**src/rtl/hazard_pkg.sv**
```systemverilog
// Shared constants for the pipeline hazard controller: state encoding,
// default register-address width and the hard-wired zero register.
package hazard_pkg;
  localparam int REG_ADDR_W_DEF = 5;
  localparam logic [REG_ADDR_W_DEF-1:0] ZERO_REG = '0;

  typedef enum logic [1:0] {
    RUN      = 2'd0,
    FLUSH    = 2'd1,
    MEM_WAIT = 2'd2
  } state_t;
endpackage

```
**src/rtl/pipeline_hazard_ctrl_if.sv**
```systemverilog
// Datapath <-> hazard controller bundle: stage flags in, register enables/flushes out.
interface pipeline_hazard_ctrl_if
  import hazard_pkg::*;
#(
  parameter int REG_ADDR_W = REG_ADDR_W_DEF
);
  logic [REG_ADDR_W-1:0] id_rs, id_rt, ex_rt;
  logic ex_memread, branch_taken, mem_access, mem_ready;
  logic pc_en, if_id_en, id_ex_en, ex_mem_en, mem_wb_en;
  logic if_id_flush, id_ex_flush, mem_error;
  logic [15:0] stall_cycles, flush_cycles;

  modport master (
    output id_rs, id_rt, ex_rt, ex_memread, branch_taken, mem_access, mem_ready,
    input  pc_en, if_id_en, id_ex_en, ex_mem_en, mem_wb_en,
    input  if_id_flush, id_ex_flush, mem_error, stall_cycles, flush_cycles
  );

  modport slave (
    input  id_rs, id_rt, ex_rt, ex_memread, branch_taken, mem_access, mem_ready,
    output pc_en, if_id_en, id_ex_en, ex_mem_en, mem_wb_en,
    output if_id_flush, id_ex_flush, mem_error, stall_cycles, flush_cycles
  );
endinterface

```
**src/rtl/hazard_detect.sv**
```systemverilog
// Load-use comparator: EX holds a load whose rt feeds a source of the ID instruction.
module hazard_detect
  import hazard_pkg::*;
#(
  parameter int REG_ADDR_W = REG_ADDR_W_DEF
) (
  input  logic [REG_ADDR_W-1:0] ex_rt,
  input  logic [REG_ADDR_W-1:0] id_rs,
  input  logic [REG_ADDR_W-1:0] id_rt,
  input  logic                  ex_memread,
  output logic                  load_use
);
  assign load_use = ex_memread && (ex_rt != REG_ADDR_W'(ZERO_REG)) &&
                    ((ex_rt == id_rs) || (ex_rt == id_rt));
endmodule

```
**src/rtl/pipeline_hazard_ctrl.sv**
```systemverilog
// Stall/flush sequencer for the 5-stage pipeline. Define HAZARD_PERF_COUNTERS_EN
// to build the stall/flush cycle counters; otherwise they read as zero.
module pipeline_hazard_ctrl
  import hazard_pkg::*;
#(
  parameter int REG_ADDR_W     = REG_ADDR_W_DEF,
  parameter int BRANCH_PENALTY = 2,
  parameter int MEM_TIMEOUT    = 15
) (
  input logic                   clk,
  input logic                   reset,
  pipeline_hazard_ctrl_if.slave hz
);
  localparam logic [2:0] FLUSH_LOAD = 3'(BRANCH_PENALTY - 1);
  localparam logic [7:0] WAIT_LAST  = 8'(MEM_TIMEOUT - 1);

  state_t     state;
  logic [2:0] flushCnt, savedCnt;
  logic [7:0] waitCnt;
  logic       errQ;
  logic       loadUse, memStall, timeout;
  logic [4:0] en;  // {pc, if_id, id_ex, ex_mem, mem_wb}
  logic       ifFl, idFl;

  hazard_detect #(.REG_ADDR_W(REG_ADDR_W)) uDetect (
    .ex_rt      (hz.ex_rt),
    .id_rs      (hz.id_rs),
    .id_rt      (hz.id_rt),
    .ex_memread (hz.ex_memread),
    .load_use   (loadUse)
  );

  assign memStall = hz.mem_access && !hz.mem_ready;
  assign timeout  = (state == MEM_WAIT) && !hz.mem_ready && (waitCnt == WAIT_LAST);

  // Zero-latency outputs; reset forces the free-running pipeline pattern.
  always_comb begin
    en   = '1;
    ifFl = 1'b0;
    idFl = 1'b0;
    if (!reset) begin
      case (state)
        RUN: begin
          if (memStall) en = '0;
          else if (hz.branch_taken) begin
            ifFl = 1'b1;
            idFl = 1'b1;
          end else if (loadUse) begin
            en[4:3] = 2'b00;
            idFl    = 1'b1;
          end
        end
        FLUSH: begin
          if (memStall) en = '0;
          else ifFl = 1'b1;
        end
        MEM_WAIT: if (!hz.mem_ready && !timeout) en = '0;
        default: ;
      endcase
    end
  end

  assign {hz.pc_en, hz.if_id_en, hz.id_ex_en, hz.ex_mem_en, hz.mem_wb_en} = en;
  assign hz.if_id_flush = ifFl;
  assign hz.id_ex_flush = idFl;
  assign hz.mem_error   = errQ || (timeout && !reset);

  always_ff @(posedge clk or posedge reset) begin
    if (reset) begin
      state    <= RUN;
      flushCnt <= '0;
      savedCnt <= '0;
      waitCnt  <= '0;
      errQ     <= 1'b0;
    end else begin
      case (state)
        RUN: begin
          if (memStall) begin
            state    <= MEM_WAIT;
            waitCnt  <= '0;
            savedCnt <= hz.branch_taken ? FLUSH_LOAD : 3'd0;
          end else if (hz.branch_taken && (BRANCH_PENALTY > 1)) begin
            state    <= FLUSH;
            flushCnt <= FLUSH_LOAD;
          end
        end
        FLUSH: begin
          // A stall parks the remaining flush count until memory answers.
          if (memStall) begin
            state    <= MEM_WAIT;
            waitCnt  <= '0;
            savedCnt <= hz.branch_taken ? FLUSH_LOAD : flushCnt;
          end else if (hz.branch_taken) flushCnt <= FLUSH_LOAD;
          else if (flushCnt <= 3'd1) state <= RUN;
          else flushCnt <= flushCnt - 3'd1;
        end
        MEM_WAIT: begin
          if (hz.mem_ready) begin
            state    <= (savedCnt != 3'd0) ? FLUSH : RUN;
            flushCnt <= savedCnt;
            savedCnt <= '0;
          end else if (timeout) begin
            state    <= RUN;
            errQ     <= 1'b1;
            savedCnt <= '0;
          end else waitCnt <= waitCnt + 8'd1;
        end
        default: state <= RUN;
      endcase
    end
  end

`ifdef HAZARD_PERF_COUNTERS_EN
  logic [15:0] stallQ, flushQ;
  always_ff @(posedge clk or posedge reset) begin
    if (reset) begin
      stallQ <= '0;
      flushQ <= '0;
    end else begin
      if (!en[4] && (stallQ != 16'hFFFF)) stallQ <= stallQ + 16'd1;
      if (ifFl && (flushQ != 16'hFFFF))   flushQ <= flushQ + 16'd1;
    end
  end
  assign hz.stall_cycles = stallQ;
  assign hz.flush_cycles = flushQ;
`else
  assign hz.stall_cycles = '0;
  assign hz.flush_cycles = '0;
`endif
endmodule

```
**src/flat_wrapper.sv**
```systemverilog
// flat-port wrapper written by rule: the top's interface ports become plain ports
module pipeline_hazard_ctrl_flat import hazard_pkg::*;
#(
  parameter int REG_ADDR_W     = REG_ADDR_W_DEF,
  parameter int BRANCH_PENALTY = 2,
  parameter int MEM_TIMEOUT    = 15
)
  (clk, reset, hz_id_rs, hz_id_rt, hz_ex_rt, hz_ex_memread, hz_branch_taken, hz_mem_access, hz_mem_ready, hz_pc_en, hz_if_id_en, hz_id_ex_en, hz_ex_mem_en, hz_mem_wb_en, hz_if_id_flush, hz_id_ex_flush, hz_mem_error, hz_stall_cycles, hz_flush_cycles);
  pipeline_hazard_ctrl_if #(.REG_ADDR_W(REG_ADDR_W)) hz_i ();
  input logic clk;
  input logic reset;
  input wire logic [$bits(hz_i.id_rs)-1:0] hz_id_rs;
  input wire logic [$bits(hz_i.id_rt)-1:0] hz_id_rt;
  input wire logic [$bits(hz_i.ex_rt)-1:0] hz_ex_rt;
  input wire logic [$bits(hz_i.ex_memread)-1:0] hz_ex_memread;
  input wire logic [$bits(hz_i.branch_taken)-1:0] hz_branch_taken;
  input wire logic [$bits(hz_i.mem_access)-1:0] hz_mem_access;
  input wire logic [$bits(hz_i.mem_ready)-1:0] hz_mem_ready;
  output wire logic [$bits(hz_i.pc_en)-1:0] hz_pc_en;
  output wire logic [$bits(hz_i.if_id_en)-1:0] hz_if_id_en;
  output wire logic [$bits(hz_i.id_ex_en)-1:0] hz_id_ex_en;
  output wire logic [$bits(hz_i.ex_mem_en)-1:0] hz_ex_mem_en;
  output wire logic [$bits(hz_i.mem_wb_en)-1:0] hz_mem_wb_en;
  output wire logic [$bits(hz_i.if_id_flush)-1:0] hz_if_id_flush;
  output wire logic [$bits(hz_i.id_ex_flush)-1:0] hz_id_ex_flush;
  output wire logic [$bits(hz_i.mem_error)-1:0] hz_mem_error;
  output wire logic [$bits(hz_i.stall_cycles)-1:0] hz_stall_cycles;
  output wire logic [$bits(hz_i.flush_cycles)-1:0] hz_flush_cycles;
  assign hz_i.id_rs = hz_id_rs;
  assign hz_i.id_rt = hz_id_rt;
  assign hz_i.ex_rt = hz_ex_rt;
  assign hz_i.ex_memread = hz_ex_memread;
  assign hz_i.branch_taken = hz_branch_taken;
  assign hz_i.mem_access = hz_mem_access;
  assign hz_i.mem_ready = hz_mem_ready;
  assign hz_pc_en = hz_i.pc_en;
  assign hz_if_id_en = hz_i.if_id_en;
  assign hz_id_ex_en = hz_i.id_ex_en;
  assign hz_ex_mem_en = hz_i.ex_mem_en;
  assign hz_mem_wb_en = hz_i.mem_wb_en;
  assign hz_if_id_flush = hz_i.if_id_flush;
  assign hz_id_ex_flush = hz_i.id_ex_flush;
  assign hz_mem_error = hz_i.mem_error;
  assign hz_stall_cycles = hz_i.stall_cycles;
  assign hz_flush_cycles = hz_i.flush_cycles;
  pipeline_hazard_ctrl #(.REG_ADDR_W(REG_ADDR_W), .BRANCH_PENALTY(BRANCH_PENALTY), .MEM_TIMEOUT(MEM_TIMEOUT)) u_core (.clk(clk), .reset(reset), .hz(hz_i));
endmodule
```
**config.mk**
```make
export PLATFORM = ihp-sg13g2
export DESIGN_NAME = pipeline_hazard_ctrl_flat
export DESIGN_NICKNAME = d
export VERILOG_FILES = /design/src/rtl/hazard_pkg.sv /design/src/rtl/pipeline_hazard_ctrl_if.sv /design/src/rtl/hazard_detect.sv /design/src/rtl/pipeline_hazard_ctrl.sv /design/src/flat_wrapper.sv
export SDC_FILE = /design/constraint.sdc
export NUM_CORES = 1
export LEC_CHECK = 0
export ABC_AREA = 1
export BUFFER_PORTS_ARGS = -buffer_cell sg13g2_buf_2
export CORE_MARGIN = 18
export CORE_UTILIZATION = 35
export DETAILED_ROUTE_END_ITERATION = 16
export GPL_TIMING_DRIVEN = 0
export PLACE_DENSITY_LB_ADDON = 0.3
export REMOVE_ABC_BUFFERS = 1
export SETUP_SLACK_MARGIN = 0.05
export SYNTH_ARGS = -nofsm -noshare
export SYNTH_HDL_FRONTEND = slang
export SYNTH_SLANG_ARGS = --single-unit
```
**constraint.sdc**
```tcl
create_clock -name clk -period 1.06 [get_ports clk]
set_input_delay 0.053 -clock clk [delete_from_list [all_inputs] [get_ports clk]]
set_output_delay 0.053 -clock clk [all_outputs]
set_load 0.02 [all_outputs]
```
# [Yosys cells after proc, flatten, opt, wreduce, memory -nomap -nowiden]
# Index checks and enable logic that the tools add are counted.
[word_totals] reg_bits=17 out_inout_bits=40
[op_classes] n_addsub=2 magnitude_cmp=1 eq_ne=18 muxes=44 bitwise_logic=1 n_reduce_logical=23
[op_table] operator="3-bit two-way mux" n=11
[op_table] operator="8-bit two-way mux" n=3
[op_table] operator="2-bit two-way mux" n=10
[op_table] operator="3-bit case mux with 3 select lines" n=2
[op_table] operator="8-bit case mux with 2 select lines" n=1
[op_table] operator="5-bit two-way mux" n=3
[op_table] operator="5-bit case mux with 3 select lines" n=1
[op_table] operator="4-bit AND reduction" n=3
[op_table] operator="1-bit two-way mux" n=11
[op_table] operator="5-bit == test" n=2
[op_table] operator="2-bit inequality test, second input constant" n=5
[op_table] operator="3-bit by 2-bit inequality test with 1-bit output, second input constant" n=3
[op_table] operator="8-bit by 1-bit adder with 8-bit output, second input constant" n=1
[op_table] operator="8-bit by 4-bit == test with 1-bit output, second input constant" n=1
[op_table] operator="1-bit logical AND" n=7
[op_table] operator="2-bit by 1-bit inequality test with 1-bit output, second input constant" n=3
[op_table] operator="2-bit case mux with 3 select lines" n=1
[op_table] operator="3-bit nonzero test" n=2
[op_table] operator="5-bit AND reduction" n=1
[op_table] operator="5-bit nonzero test" n=1
[op_table] operator="3-bit by 1-bit less-or-equal comparator with 1-bit output, second input constant" n=1
[op_table] operator="1-bit logical NOT" n=3
[op_table] operator="3-bit by 1-bit inequality test with 1-bit output, second input constant" n=1
[op_table] operator="3-bit inequality test, second input constant" n=1
[op_table] operator="other kinds (10)" n=11

# [Logic depth before layout (Yosys ltp)]
# Gate-level depths: netlist (run 1).
[depth] depth_word=8 mapped_depth=10

# [Cells and area by module]
# A second synthesis (run 1) with hierarchy kept.
[unflattened] hier_cells=224 area_unflattened_um2=2502.0
[modules_own_cells] module="pipeline_hazard_ctrl" instances=1 cells_per_inst=194 area_each_um2=2218.9
[modules_own_cells] module="hazard_detect" instances=1 cells_per_inst=30 area_each_um2=283.0

# [Least setup slack after synthesis (run 1)]
# OpenSTA, ideal clock, no wires.
[synth_path] path_type="reg2out" from="register u_core.waitCnt[0]" to="output port hz_pc_en" t_arrival_ns=1.080 t_required_ns=1.007 setup_slack_ns=-0.073 path_stages_with_launch=10 path_cell_list="dfrbpq_1 -> inv_2 -> nand2_1 -> nor2_2 -> nand2_2 -> nand2_2 -> nand2_2 -> nand2_1 -> nor2b_1 -> buf_1"
[synth_between] elab_chain_cells=7
[synth_rtl] element="start: declaration" line="pipeline_hazard_ctrl.sv:19" text="logic [7:0] waitCnt;"
[synth_rtl] element="start signal: assignment" line="pipeline_hazard_ctrl.sv:106" text="end else waitCnt <= waitCnt + 8'd1;"
[synth_rtl] element="8-bit by 4-bit == test with 1-bit output" line="pipeline_hazard_ctrl.sv:34" text="assign timeout = (state == MEM_WAIT) && !hz.mem_ready && (waitCnt == WAIT_LAST);"
[synth_rtl] element="1-bit logical AND" line="pipeline_hazard_ctrl.sv:34"
[synth_rtl] element="1-bit logical NOT" line="pipeline_hazard_ctrl.sv:57" text="MEM_WAIT: if (!hz.mem_ready && !timeout) en = '0;"
[synth_rtl] element="1-bit logical AND" line="pipeline_hazard_ctrl.sv:57"
[synth_rtl] element="5-bit two-way mux" line="pipeline_hazard_ctrl.sv:57"
[synth_rtl] element="5-bit case mux with 3 select lines" line="pipeline_hazard_ctrl.sv:42" text="case (state)"
[synth_rtl] element="5-bit two-way mux" line="pipeline_hazard_ctrl.sv:41" text="if (!reset) begin"
[synth_rtl] element="end: declaration" line="flat_wrapper.sv:19" text="output wire logic [$bits(hz_i.pc_en)-1:0] hz_pc_en;"
# No other way between the ends.

# [Worst setup path after layout (run 1)]
[layout_path] from="register u_core.waitCnt[4]" to="output port hz_pc_en"
# The elaborated chain is that of the path after synthesis.

==> results of run 1 <==
per-stage QoR:
stage          utilization, %  setup TNS (ns)  instance area, um^2  instances
2_1_floorplan               -          -0.426                 2300        191
3_3_place_gp             39.4          -0.138                 2550        219
3_5_place_dp             39.9          -0.538                 2590        224
4_1_cts                  43.9          -0.298                 2840        246
5_1_grt                  47.5          -0.727                 3080        253
6_report                 47.5          -0.239                 3080        253
flip-flops by register name, indices dropped and copies added (netlist names):
register / count
u_core.errQ: 1
u_core.state: 2
u_core.savedCnt: 3
u_core.flushCnt: 3
u_core.waitCnt: 8
cell type report:
cell class | count | area, um^2
multi-input combinational | 116 | 1110
clock inverter | 3 | 16.3
timing repair buffer | 54 | 626
tie | 32 | 232
inverter | 26 | 169
fill | 403 | 3400
clock buffer | 5 | 72.6
sequential | 17 | 849
power groups by stage:
stage	sequential [mW]	clock (mW)	combinational, mW
2_1_floorplan	1.09	0	0.377
3_3_place_gp	1.10	0	0.494
3_5_place_dp	1.10	0	0.503
4_1_cts	1.10	0.353	0.565
5_1_grt	1.12	0.382	0.774
6_report	1.11	0.341	0.706
how the worst max path moves through the flow:
stage | start | end | slack, ns | depth (start not counted)
2_1_floorplan | u_core.waitCnt[0] | hz_if_id_en | -0.21 | 8
3_3_place_gp | u_core.waitCnt[3] | hz_pc_en | -0.07 | 8
3_5_place_dp | u_core.state[1] | hz_if_id_en | -0.13 | 8
4_1_cts | u_core.waitCnt[4] | hz_if_id_en | -0.08 | 10
5_1_grt | u_core.waitCnt[4] | hz_pc_en | -0.16 | 10
6_report | u_core.waitCnt[4] | hz_pc_en | -0.09 | 10
placed cells by master (no fill, tap or decap):
master / count
sg13g2_buf_4: 5
sg13g2_a21oi_1: 11
sg13g2_buf_1: 21
sg13g2_nor2_1: 12
sg13g2_buf_16: 2
sg13g2_and2_2: 1
sg13g2_nand2_1: 22
sg13g2_nor2b_2: 2
sg13g2_buf_2: 24
sg13g2_nand3_1: 12
sg13g2_dfrbpq_1: 8
sg13g2_xnor2_1: 9
sg13g2_nand4_1: 2
sg13g2_inv_2: 3
sg13g2_inv_1: 22
sg13g2_a22oi_1: 3
sg13g2_nand2b_1: 1
sg13g2_nor2_2: 7
sg13g2_nand2_2: 10
sg13g2_inv_4: 4
sg13g2_tielo: 32
sg13g2_xor2_1: 3
sg13g2_a21oi_2: 1
sg13g2_dfrbpq_2: 9
sg13g2_nor2b_1: 1
sg13g2_nor3_1: 5
sg13g2_buf_8: 7
sg13g2_o21ai_1: 14
what timing repair did:
action / CTS / global route
setup buffers: 16 / 10
gates resized for setup: 12 / 28
pin swaps: 7 / 9
endpoints found under the setup margin: 15 / 21
gates cloned: 0 / 0
cell families after synthesis:
logic type	count (synthesis)	share of synthesized area [%]
compound gates	29	11.4
xor+xnor	12	7.42
buf+inv	62	18.5
flops	17	35.5
other cells	1	0.309
simple gates	75	26.8
worst register-to-register path, stage delays in order, from the launching register on:
cell             delay (ns)
sg13g2_dfrbpq_2        0.20
sg13g2_inv_4           0.03
sg13g2_nand2b_1        0.06
sg13g2_nor2_2          0.07
sg13g2_nand2_2         0.06
sg13g2_nand2_2         0.04
sg13g2_buf_1           0.13
sg13g2_and2_2          0.17
sg13g2_nand2_1         0.06
sg13g2_o21ai_1         0.04
routing by layer:
layer | track usage [%] | routed length, um | vias to the layer above
Metal3 | 9.05 | 2600 | 20
Metal4 | 0 | 60 | 0
Metal5 | 0 | 0 | -
Metal1 | - | - | 685
Metal2 | 11.0 | 2400 | 518
==> qor.txt, run 1 <==
grt total ovfl -> 0
Worst Path Arrival -> 1.10 ns
fraction of the yosys area taken by sequential cells -> 35.5%
Clock Sink Count -> 17
end point of the most critical hold path -> u_core.savedCnt[2]
routed vias/inst -> 4.83
Reg-to-Reg Start -> u_core.waitCnt[4]
pin count of the biggest net entering global routing -> 9
number of nets in the layout -> 273
f_max -> 870 MHz
number of search-and-repair iterations in the first detailed-routing pass -> 4
Worst Tran Pin Value -> 0.235 ns
fraction of layout instances using a drive strength above 1 -> 29.6%
Clock Latency Late Sink -> 0.19 ns
number of inserted diodes -> 0
synth warn -> 1
post-synthesis average cell area -> 12.0 um^2
area share of the largest cell type after synthesis -> 35.5%
worst path bufs/invs -> 3
antenna viol nets, final -> 0
cell area after technology mapping -> 0.00235 mm^2
Synth-to-Final Area Change -> 31.0%
count of cells along the worst register-to-register path -> 9
cell occurring most often along the worst timing path -> sg13g2_nand2_2
Synth Instances -> 196
Min-Delay Startpoint -> hz_branch_taken
Die Y -> 118 um
routed wire length per instance -> 20.0 um
family with the most delay on the worst path -> simple AND/OR/NAND/NOR gates
number of max-fanout violations in the final report -> 0
required time of the critical path -> 1.01 ns
logic gate share of total power -> 32.8%
delay contributed by the slowest stage of the critical path -> 0.20 ns
share of the clock period used by the worst path after layout -> 108%
kind of capture point of the worst setup path -> primary output
final hold violation count -> 0
Core Footprint -> 0.00648 mm^2
post-placement setup slack -> -0.134 ns
weighted congestion at the end of routability-driven global placement -> 0.577
std cell rows -> 21
Iter 0 DRT Violations -> 103
well tap count -> 0
setup repair after global routing missed its margin -> yes
total die area -> 0.0139 mm^2
largest cells by area after synthesis -> sg13g2_dfrbpq_1 35%, sg13g2_buf_1 11%, sg13g2_nand2_1 8.3%
most instantiated library cell after synthesis -> sg13g2_buf_1
worst slew margin relative to its limit -> 90.6%
number of clock buffers inserted by TritonCTS -> 5
post-detailed-routing wire length -> 5050 um
I/O pins -> 61
leading post-synthesis cells by instance count -> 35 x sg13g2_buf_1, 27 x sg13g2_nand2_1, 19 x sg13g2_inv_1, 17 x sg13g2_dfrbpq_1
clock input transition at the sequential cells of the worst setup and hold paths -> 0.04 ns
final number of max-transition violations -> 0
switching component of the power -> 0.618 mW
clock root cell -> sg13g2_buf_4
flop and latch count out of synthesis -> 17
total power after layout -> 2.15 mW
largest clock skew in the final design -> 0.00320 ns
vias in the first global route -> 1266
setup-violating endpoint count in the final report -> 6
TritonCTS clock tree -> built
Distinct cells, synth -> 22
global-route wire length before repair -> 7550 um
violations in the final reports -> negative setup slack
DRC violations left -> 0
result of the run -> finished, violations left
global routing usage summed across all routing layers -> 4.97%
power share of the sequential group -> 51.4%
Post-CTS Hold Buffers -> 0
cell type contributing the most total cell area after synthesis -> sg13g2_dfrbpq_1
number of violations of the max-capacitance limit -> 0
Die X-Extent -> 118 um
Static Leak -> 228 nW
switching share of power -> 28.7%
final worst-path setup slack -> -0.0888 ns
Initial Util -> 36.2%
slack of the worst reg-to-reg path -> 0.07 ns
Port Buffer Count -> 28
Critical Path Fanout Max -> 2
Max H-tree Level -> 2
Hold Path Depth -> 4
Max rail drop VDD -> 9.02 mV
Via Count -> 1223
type of the setup path with the least slack -> reg -> out
Internal -> 1.54 mW
number of antenna violations at the first check in global routing -> 0
predominant post-synthesis flop cell -> sg13g2_dfrbpq_1
fin crit period -> 1.15 ns
CP max stage cell -> sg13g2_dfrbpq_2
HPWL after detailed placement -> 3880 um
kind of path behind the tightest hold check -> in -> reg
CP Cell Sequence -> inv_4 > nand2b_1 > nor2_2 > nand2_2 > nand2_2 > nand2_2 > buf_8 > nand2_2 > nor2b_2 > buf_8
capture instance of the worst register-to-register path -> u_core.savedCnt[0]
maximum number of buffers from clock root to sink -> 2
clock power share -> 15.8%
ratio of total power to cell area -> 701 mW/mm^2
worst-case hold slack -> 0.126 ns
Critical Path Start Type -> register
(Power assumes the default switching activity.)
==> run 2: changes to the inputs <==
--- a/config.mk
+++ b/config.mk
@@ -9,2 +9,4 @@
 export BUFFER_PORTS_ARGS = -buffer_cell sg13g2_buf_2
+export CELL_PAD_IN_SITES_DETAIL_PLACEMENT = 1
+export CELL_PAD_IN_SITES_GLOBAL_PLACEMENT = 1
 export CORE_MARGIN = 18
==> constraint.sdc (replaced) <==
create_clock -name clk -period 1.06 [get_ports clk]
set_input_delay 0.212 -clock clk [delete_from_list [all_inputs] [get_ports clk]]
set_output_delay 0.212 -clock clk [all_outputs]
set_load 0.02 [all_outputs]
==> qor.txt, run 2 (synthesized netlist as in run 1, its figures left out) <==
Initial Util -> 36.2% (unchanged)
std cell rows -> 21 (unchanged)
TritonCTS clock tree -> built
TNS Setup -> -1.37 ns (-1.13 ns)
switching component of the power -> 0.636 mW (+2.9%)
Die X-Extent -> 118 um (unchanged)
area of all placed cells without fillers -> 0.00307 mm^2 (-0.18%)
routed wire length per instance -> 21.7 um (+8.7%)
most common cell after layout, fill and taps aside -> sg13g2_tielo
vias in the first global route -> 1404 (+11%)
number of max-fanout violations in the final report -> 0 (unchanged)
Iter 0 DRT Violations -> 97 (-5.8%)
Via Count -> 1222 (-0.082%)
register bank with the most flops -> u_core.waitCnt
kind of capture point of the worst setup path -> primary output
weighted congestion at the end of routability-driven global placement -> 0.583 (+0.97%)
clock input transition at the sequential cells of the worst setup and hold paths -> 0.05 ns (about the same)
# fillers -> 495 (+23%)
Worst Path Arrival -> 1.10 ns (about the same)
ratio of total power to cell area -> 699 mW/mm^2 (-0.21%)
HPWL after detailed placement -> 4210 um (+8.5%)
required time of the critical path -> 0.85 ns (-0.16 ns)
Internal -> 1.51 mW (-1.7%)
power share of the sequential group -> 51.9% (+0.5 points)
largest registers -> u_core.waitCnt (8), u_core.flushCnt (3), u_core.savedCnt (3)
global routing usage summed across all routing layers -> 5.67% (+0.71 points)
final number of max-transition violations -> 0 (unchanged)
switching share of power -> 29.6% (+0.95 points)
post-detailed-routing wire length -> 5410 um (+7.0%)
fin crit period -> 1.32 ns (+0.166 ns)
delay contributed by the slowest stage of the critical path -> 0.19 ns (about the same)
CP max stage cell -> sg13g2_dfrbpq_2
final worst-path setup slack -> -0.255 ns (-0.166 ns)
slack of the worst reg-to-reg path -> 0.08 ns (about the same)
Synth-to-Final Area Change -> 30.8%
f_max -> 760 MHz (-13%)
share of the core filled with cells in the final layout -> 47.4% (-0.084 points)
number of clock buffers inserted by TritonCTS -> 5 (unchanged)
Clock Latency Late Sink -> 0.20 ns (about the same)
pin count of the biggest net entering global routing -> 9 (unchanged)
fraction of layout instances using a drive strength above 1 -> 35.3% (+5.7 points)
logic gate share of total power -> 31.8% (-1.0 points)
worst slew margin relative to its limit -> 93.1% (+2.4 points)
non-filler instance count after layout -> 249 (-1.6%)
routed vias/inst -> 4.91 (+1.5%)
CP Capture Point -> hz_if_id_en
total die area -> 0.0139 mm^2 (unchanged)
antenna viol nets, final -> 0 (unchanged)
Post-CTS Hold Buffers -> 0 (unchanged)
worst setup path startpoint -> u_core.waitCnt[4]
Port Buffer Count -> 28 (unchanged)
number of nets in the layout -> 269 (-1.5%)
setup-violating endpoint count in the final report -> 6 (unchanged)
Reg-to-Reg Start -> u_core.waitCnt[4]
Die Y -> 118 um (unchanged)
cell occurring most often along the worst timing path -> sg13g2_nand2_2
final hold violation count -> 0 (unchanged)
maximum number of buffers from clock root to sink -> 2 (unchanged)
Core Footprint -> 0.00648 mm^2 (unchanged)
well tap count -> 0 (unchanged)
Clock Sink Count -> 17 (unchanged)
number of antenna violations at the first check in global routing -> 0 (unchanged)
type of the setup path with the least slack -> reg -> out
violations in the final reports -> negative setup slack
setup repair after global routing missed its margin -> yes
cell count after placement -> 224 (unchanged)
CP Cell Sequence -> inv_4 > nand2b_1 > nor2_2 > nand2_2 > nand2_2 > nand2_2 > buf_8 > nand2_2 > nor2b_2 > buf_8
flip-flop count of the largest register, all copies and words added -> 8 (unchanged)
Critical Path Fanout Max -> 3 (+1)
capture instance of the worst register-to-register path -> u_core.waitCnt[1]
Worst Tran Pin Value -> 0.174 ns (-0.0614 ns)
Max H-tree Level -> 2 (unchanged)
Max rail drop VDD -> 3.36 mV (-63%)
clock power share -> 16.3% (+0.5 points)
global-route wire length before repair -> 8580 um (+14%)
kind of path behind the tightest hold check -> reg -> reg
total power after layout -> 2.15 mW (-0.39%)
largest clock skew in the final design -> 0.0128 ns (+0.00964 ns)
number of inserted diodes -> 0 (unchanged)
share of the clock period used by the worst path after layout -> 124% (+16 points)
number of search-and-repair iterations in the first detailed-routing pass -> 3 (-1)
DRC violations left -> 0 (unchanged)
grt total ovfl -> 0 (unchanged)
clock root cell -> sg13g2_buf_4
count of cells along the worst register-to-register path -> 12 (+3)
Post-DP Area -> 0.00259 mm^2 (unchanged)
Static Leak -> 204 nW (-11%)
most frequent cells in the layout -> 32 x sg13g2_tielo, 26 x sg13g2_buf_2, 20 x sg13g2_inv_1
Critical Path Start Type -> register
result of the run -> finished, violations left
number of violations of the max-capacitance limit -> 0 (unchanged)
I/O pins -> 61 (unchanged)
## run 2: worst max-delay path, delay by kind of cell (launching register included)
kind                   cells  cell delay (ns)
flip-flops                 1             0.19
AND/OR/NAND/NOR            7             0.50
buffers and inverters      3             0.22
## run 2: what timing repair did
item	CTS	global route
pin swaps	3	10
resized for setup	21	32
setup endpoints to repair	13	22
setup buffers	18	6
## run 2: worst min path at each step
| stage | from | endpoint | slack [ns] | cells past startpoint |
|---|---|---|---|---|
| global route | hz_branch_taken | u_core.savedCnt[1] | 0.31 | 4 |
| finish | u_core.flushCnt[2] | u_core.flushCnt[2] | 0.30 | 2 |
| CTS | hz_branch_taken | u_core.savedCnt[2] | 0.29 | 4 |
| floorplan | u_core.flushCnt[2] | u_core.flushCnt[2] | 0.27 | 2 |
| global placement | u_core.flushCnt[2] | u_core.flushCnt[2] | 0.28 | 2 |
| detailed placement | u_core.flushCnt[2] | u_core.flushCnt[2] | 0.29 | 2 |
## run 2: metrics by stage
stage | setup slack, ns | hold slack (ns)
floorplan | -0.372 | 0.266
global placement | -0.306 | 0.281
detailed placement | -0.301 | 0.287
CTS | -0.244 | 0.287
global route | -0.352 | 0.308
finish | -0.255 | 0.296
## run 2: cell type report
cell class | count | area (um^2) | area share (%)
clock buffers | 5 | 72.6 | 2.36
clock inverters | 3 | 16.3 | 0.532
inverters | 26 | 172 | 5.61
multi-input cells | 116 | 1150 | 37.5
flip-flops and latches | 17 | 846 | 27.5
tie cells | 32 | 232 | 7.57
repair buffers | 50 | 581 | 18.9
## run 2: power groups by stage
stage                     clock network [mW]  registers, mW  logic, mW
after floorplan                            0           1.09      0.377
after global placement                     0           1.10      0.501
after detailed placement                   0           1.10      0.512
after CTS                              0.362           1.11      0.579
after global routing                   0.398           1.12      0.762
final                                  0.350           1.11      0.683
## run 2: per-layer routing
metal	up-vias	wire (um)	share of wire [%]	global-route usage, %
Metal1	675	-	-	-
Metal2	536	2680	50	12.8
Metal3	11	2650	49	10.2
Metal4	0	70	1.3	0
Metal5	-	0	0	0
==> run 3: changes to the inputs <==
--- a/config.mk
+++ b/config.mk
@@ -18,2 +18,3 @@
 export SETUP_SLACK_MARGIN = 0.05
+export SKIP_LAST_GASP = 1
 export SYNTH_ARGS = -nofsm -noshare
==> constraint.sdc (replaced) <==
create_clock -name clk -period 1.06 [get_ports clk]
set_input_delay 0.159 -clock clk [delete_from_list [all_inputs] [get_ports clk]]
set_output_delay 0.159 -clock clk [all_outputs]
set_load 0.02 [all_outputs]
==> qor.txt, run 3 (synthesized netlist as in run 1, its figures left out) <==
global-route wire length before repair -> 8580 um (unchanged)
final number of max-transition violations -> 0 (unchanged)
register bank with the most flops -> u_core.waitCnt
Core Footprint -> 0.00648 mm^2 (unchanged)
Detail Route Metal3 WL -> 2690 um (+1.4%)
worst setup path startpoint -> u_core.waitCnt[2]
required time of the critical path -> 0.90 ns (+0.05 ns)
TritonCTS clock tree -> built
Max H-tree Level -> 2 (unchanged)
std cell rows -> 21 (unchanged)
TNS Setup -> -1.14 ns (+0.231 ns)
total routed wire length on the Metal2 layer -> 2680 um (about the same)
clock root cell -> sg13g2_buf_4
fin crit period -> 1.30 ns (-0.0162 ns)
number of nets in the layout -> 273 (+1.5%)
Iter 0 DRT Violations -> 73 (-25%)
type of the setup path with the least slack -> reg -> out
routed wire length per instance -> 21.5 um (-0.80%)
Worst Tran Pin Value -> 0.250 ns (+0.0759 ns)
# fillers -> 500 (+1.0%)
pin count of the biggest net entering global routing -> 9 (unchanged)
Critical Path Fanout Max -> 3 (unchanged)
most common cell after layout, fill and taps aside -> sg13g2_tielo
total die area -> 0.0139 mm^2 (unchanged)
Die Y -> 118 um (unchanged)
kind of capture point of the worst setup path -> primary output
kind of path behind the tightest hold check -> in -> reg
global routing usage summed across all routing layers -> 5.69% (+0.015 points)
ratio of total power to cell area -> 697 mW/mm^2 (-0.30%)
DRC violations left -> 0 (unchanged)
most frequent cells in the layout -> 32 x sg13g2_tielo, 25 x sg13g2_buf_2, 21 x sg13g2_inv_1
antenna viol nets, final -> 0 (unchanged)
Min-Delay Startpoint -> hz_branch_taken
share of the clock period used by the worst path after layout -> 123% (-1.5 points)
Die X-Extent -> 118 um (unchanged)
final worst-path setup slack -> -0.239 ns (+0.0162 ns)
Synth-to-Final Area Change -> 30.3%
violations in the final reports -> negative setup slack
number of violations of the max-capacitance limit -> 0 (unchanged)
post-detailed-routing wire length -> 5450 um (+0.80%)
clock input transition at the sequential cells of the worst setup and hold paths -> 0.05 ns (about the same)
flip-flop count of the largest register, all copies and words added -> 8 (unchanged)
fraction of layout instances using a drive strength above 1 -> 32.0% (-3.3 points)
Critical Path Start Type -> register
maximum number of buffers from clock root to sink -> 2 (unchanged)
HPWL after detailed placement -> 4210 um (unchanged)
Post-CTS Hold Buffers -> 0 (unchanged)
Clock Sink Count -> 17 (unchanged)
worst slew margin relative to its limit -> 90.0% (-3.0 points)
Worst Path Arrival -> 1.14 ns (+0.04 ns)
setup repair after global routing missed its margin -> yes
Static Leak -> 203 nW (-0.26%)
vias in the first global route -> 1393 (-0.78%)
area of all placed cells without fillers -> 0.00306 mm^2 (-0.35%)
area of all sequential standard cells -> 846 um^2 (unchanged)
largest clock skew in the final design -> 0.0136 ns (+0.000811 ns)
f_max -> 770 MHz (+1.2%)
number of inserted diodes -> 0 (unchanged)
Via Count -> 1227 (+0.41%)
Max rail drop VDD -> 3.52 mV (+4.8%)
total Metal4 wirelength after detailed routing -> 75 um (+7.1%)
Hold Path Depth -> 4 (+2)
count of cells along the worst register-to-register path -> 11 (-1)
number of max-fanout violations in the final report -> 0 (unchanged)
largest registers -> u_core.waitCnt (8), u_core.flushCnt (3), u_core.savedCnt (3)
Post-DP Area -> 0.00259 mm^2 (unchanged)
Clock Latency Late Sink -> 0.20 ns (about the same)
well tap count -> 0 (unchanged)
Initial Util -> 36.2% (unchanged)
final hold violation count -> 0 (unchanged)
I/O pins -> 61 (unchanged)
number of antenna violations at the first check in global routing -> 0 (unchanged)
result of the run -> finished, violations left
routed vias/inst -> 4.85 (-1.2%)
grt total ovfl -> 0 (unchanged)
total area of multi-input combinational cells -> 0.00113 mm^2 (-2.0%)
Port Buffer Count -> 28 (unchanged)
setup-violating endpoint count in the final report -> 6 (unchanged)
weighted congestion at the end of routability-driven global placement -> 0.583 (unchanged)
number of clock buffers inserted by TritonCTS -> 5 (unchanged)
number of search-and-repair iterations in the first detailed-routing pass -> 4 (+1)
Reg-to-Reg Start -> u_core.waitCnt[2]
[run 3: cell type report]
| type | count | area share [%] |
|---|---|---|
| Sequential cell | 17 | 27.6 |
| Clock inverter | 3 | 0.534 |
| Multi-Input combinational cell | 116 | 36.8 |
| Tie cell | 32 | 7.59 |
| Timing Repair Buffer | 54 | 19.6 |
| Clock buffer | 5 | 2.37 |
| Inverter | 26 | 5.46 |
[run 3: metal layers]
layer   vias to the layer above  GRT usage (%)  part of all wire (%)
Metal5                        -              0                     0
Metal2                      535           12.9                    49
Metal1                      681              -                     -
Metal4                        0              0                   1.4
Metal3                       11           10.2                    49
[run 3: final timing paths]
path                                            to  slack [ns]
worst min register to register         u_core.errQ        0.29
worst max-delay path                   hz_if_id_en       -0.24
worst min-delay path            u_core.savedCnt[1]        0.25
min in group asynchronous        u_core.waitCnt[3]        0.36
worst max register to register   u_core.waitCnt[1]        0.05
max in group asynchronous        u_core.waitCnt[0]        0.38
[run 3: where the power goes]
part	switching [mW]	total, mW	internal, mW
Sequential	0.0756	1.11	1.04
Clock	0.169	0.351	0.182
Combinational	0.385	0.667	0.282
Total	0.630	2.13	1.50
[run 3: through the flow]
step	setup WS, ns	power (mW)	std cells	hold WS, ns	util (%)
floorplan	-0.319	1.46	191	0.266	-
global placement	-0.200	1.60	219	0.281	39.4
detailed placement	-0.223	1.62	224	0.287	39.9
CTS	-0.198	2.06	249	0.234	45.0
global route	-0.315	2.27	253	0.253	47.2
finish	-0.239	2.13	253	0.247	47.2
[run 3: worst max-delay path, cell delays in order, from the launching register on]
cell and delay, ns:
sg13g2_dfrbpq_1 0.22, sg13g2_nand2_2 0.07, sg13g2_nor2_2 0.08, sg13g2_nand2_2 0.07, sg13g2_nand2_2 0.05, sg13g2_nand2_2 0.07, sg13g2_buf_8 0.09, sg13g2_nand2_2 0.04
sg13g2_nor2b_2 0.16, sg13g2_buf_8 0.10
[run 3: timing repair]
item                                    in CTS  in global routing
pin swaps                                    3                  5
endpoints found under the setup margin      13                 22
gates resized for setup                     21                 25
setup buffers                               18                 11
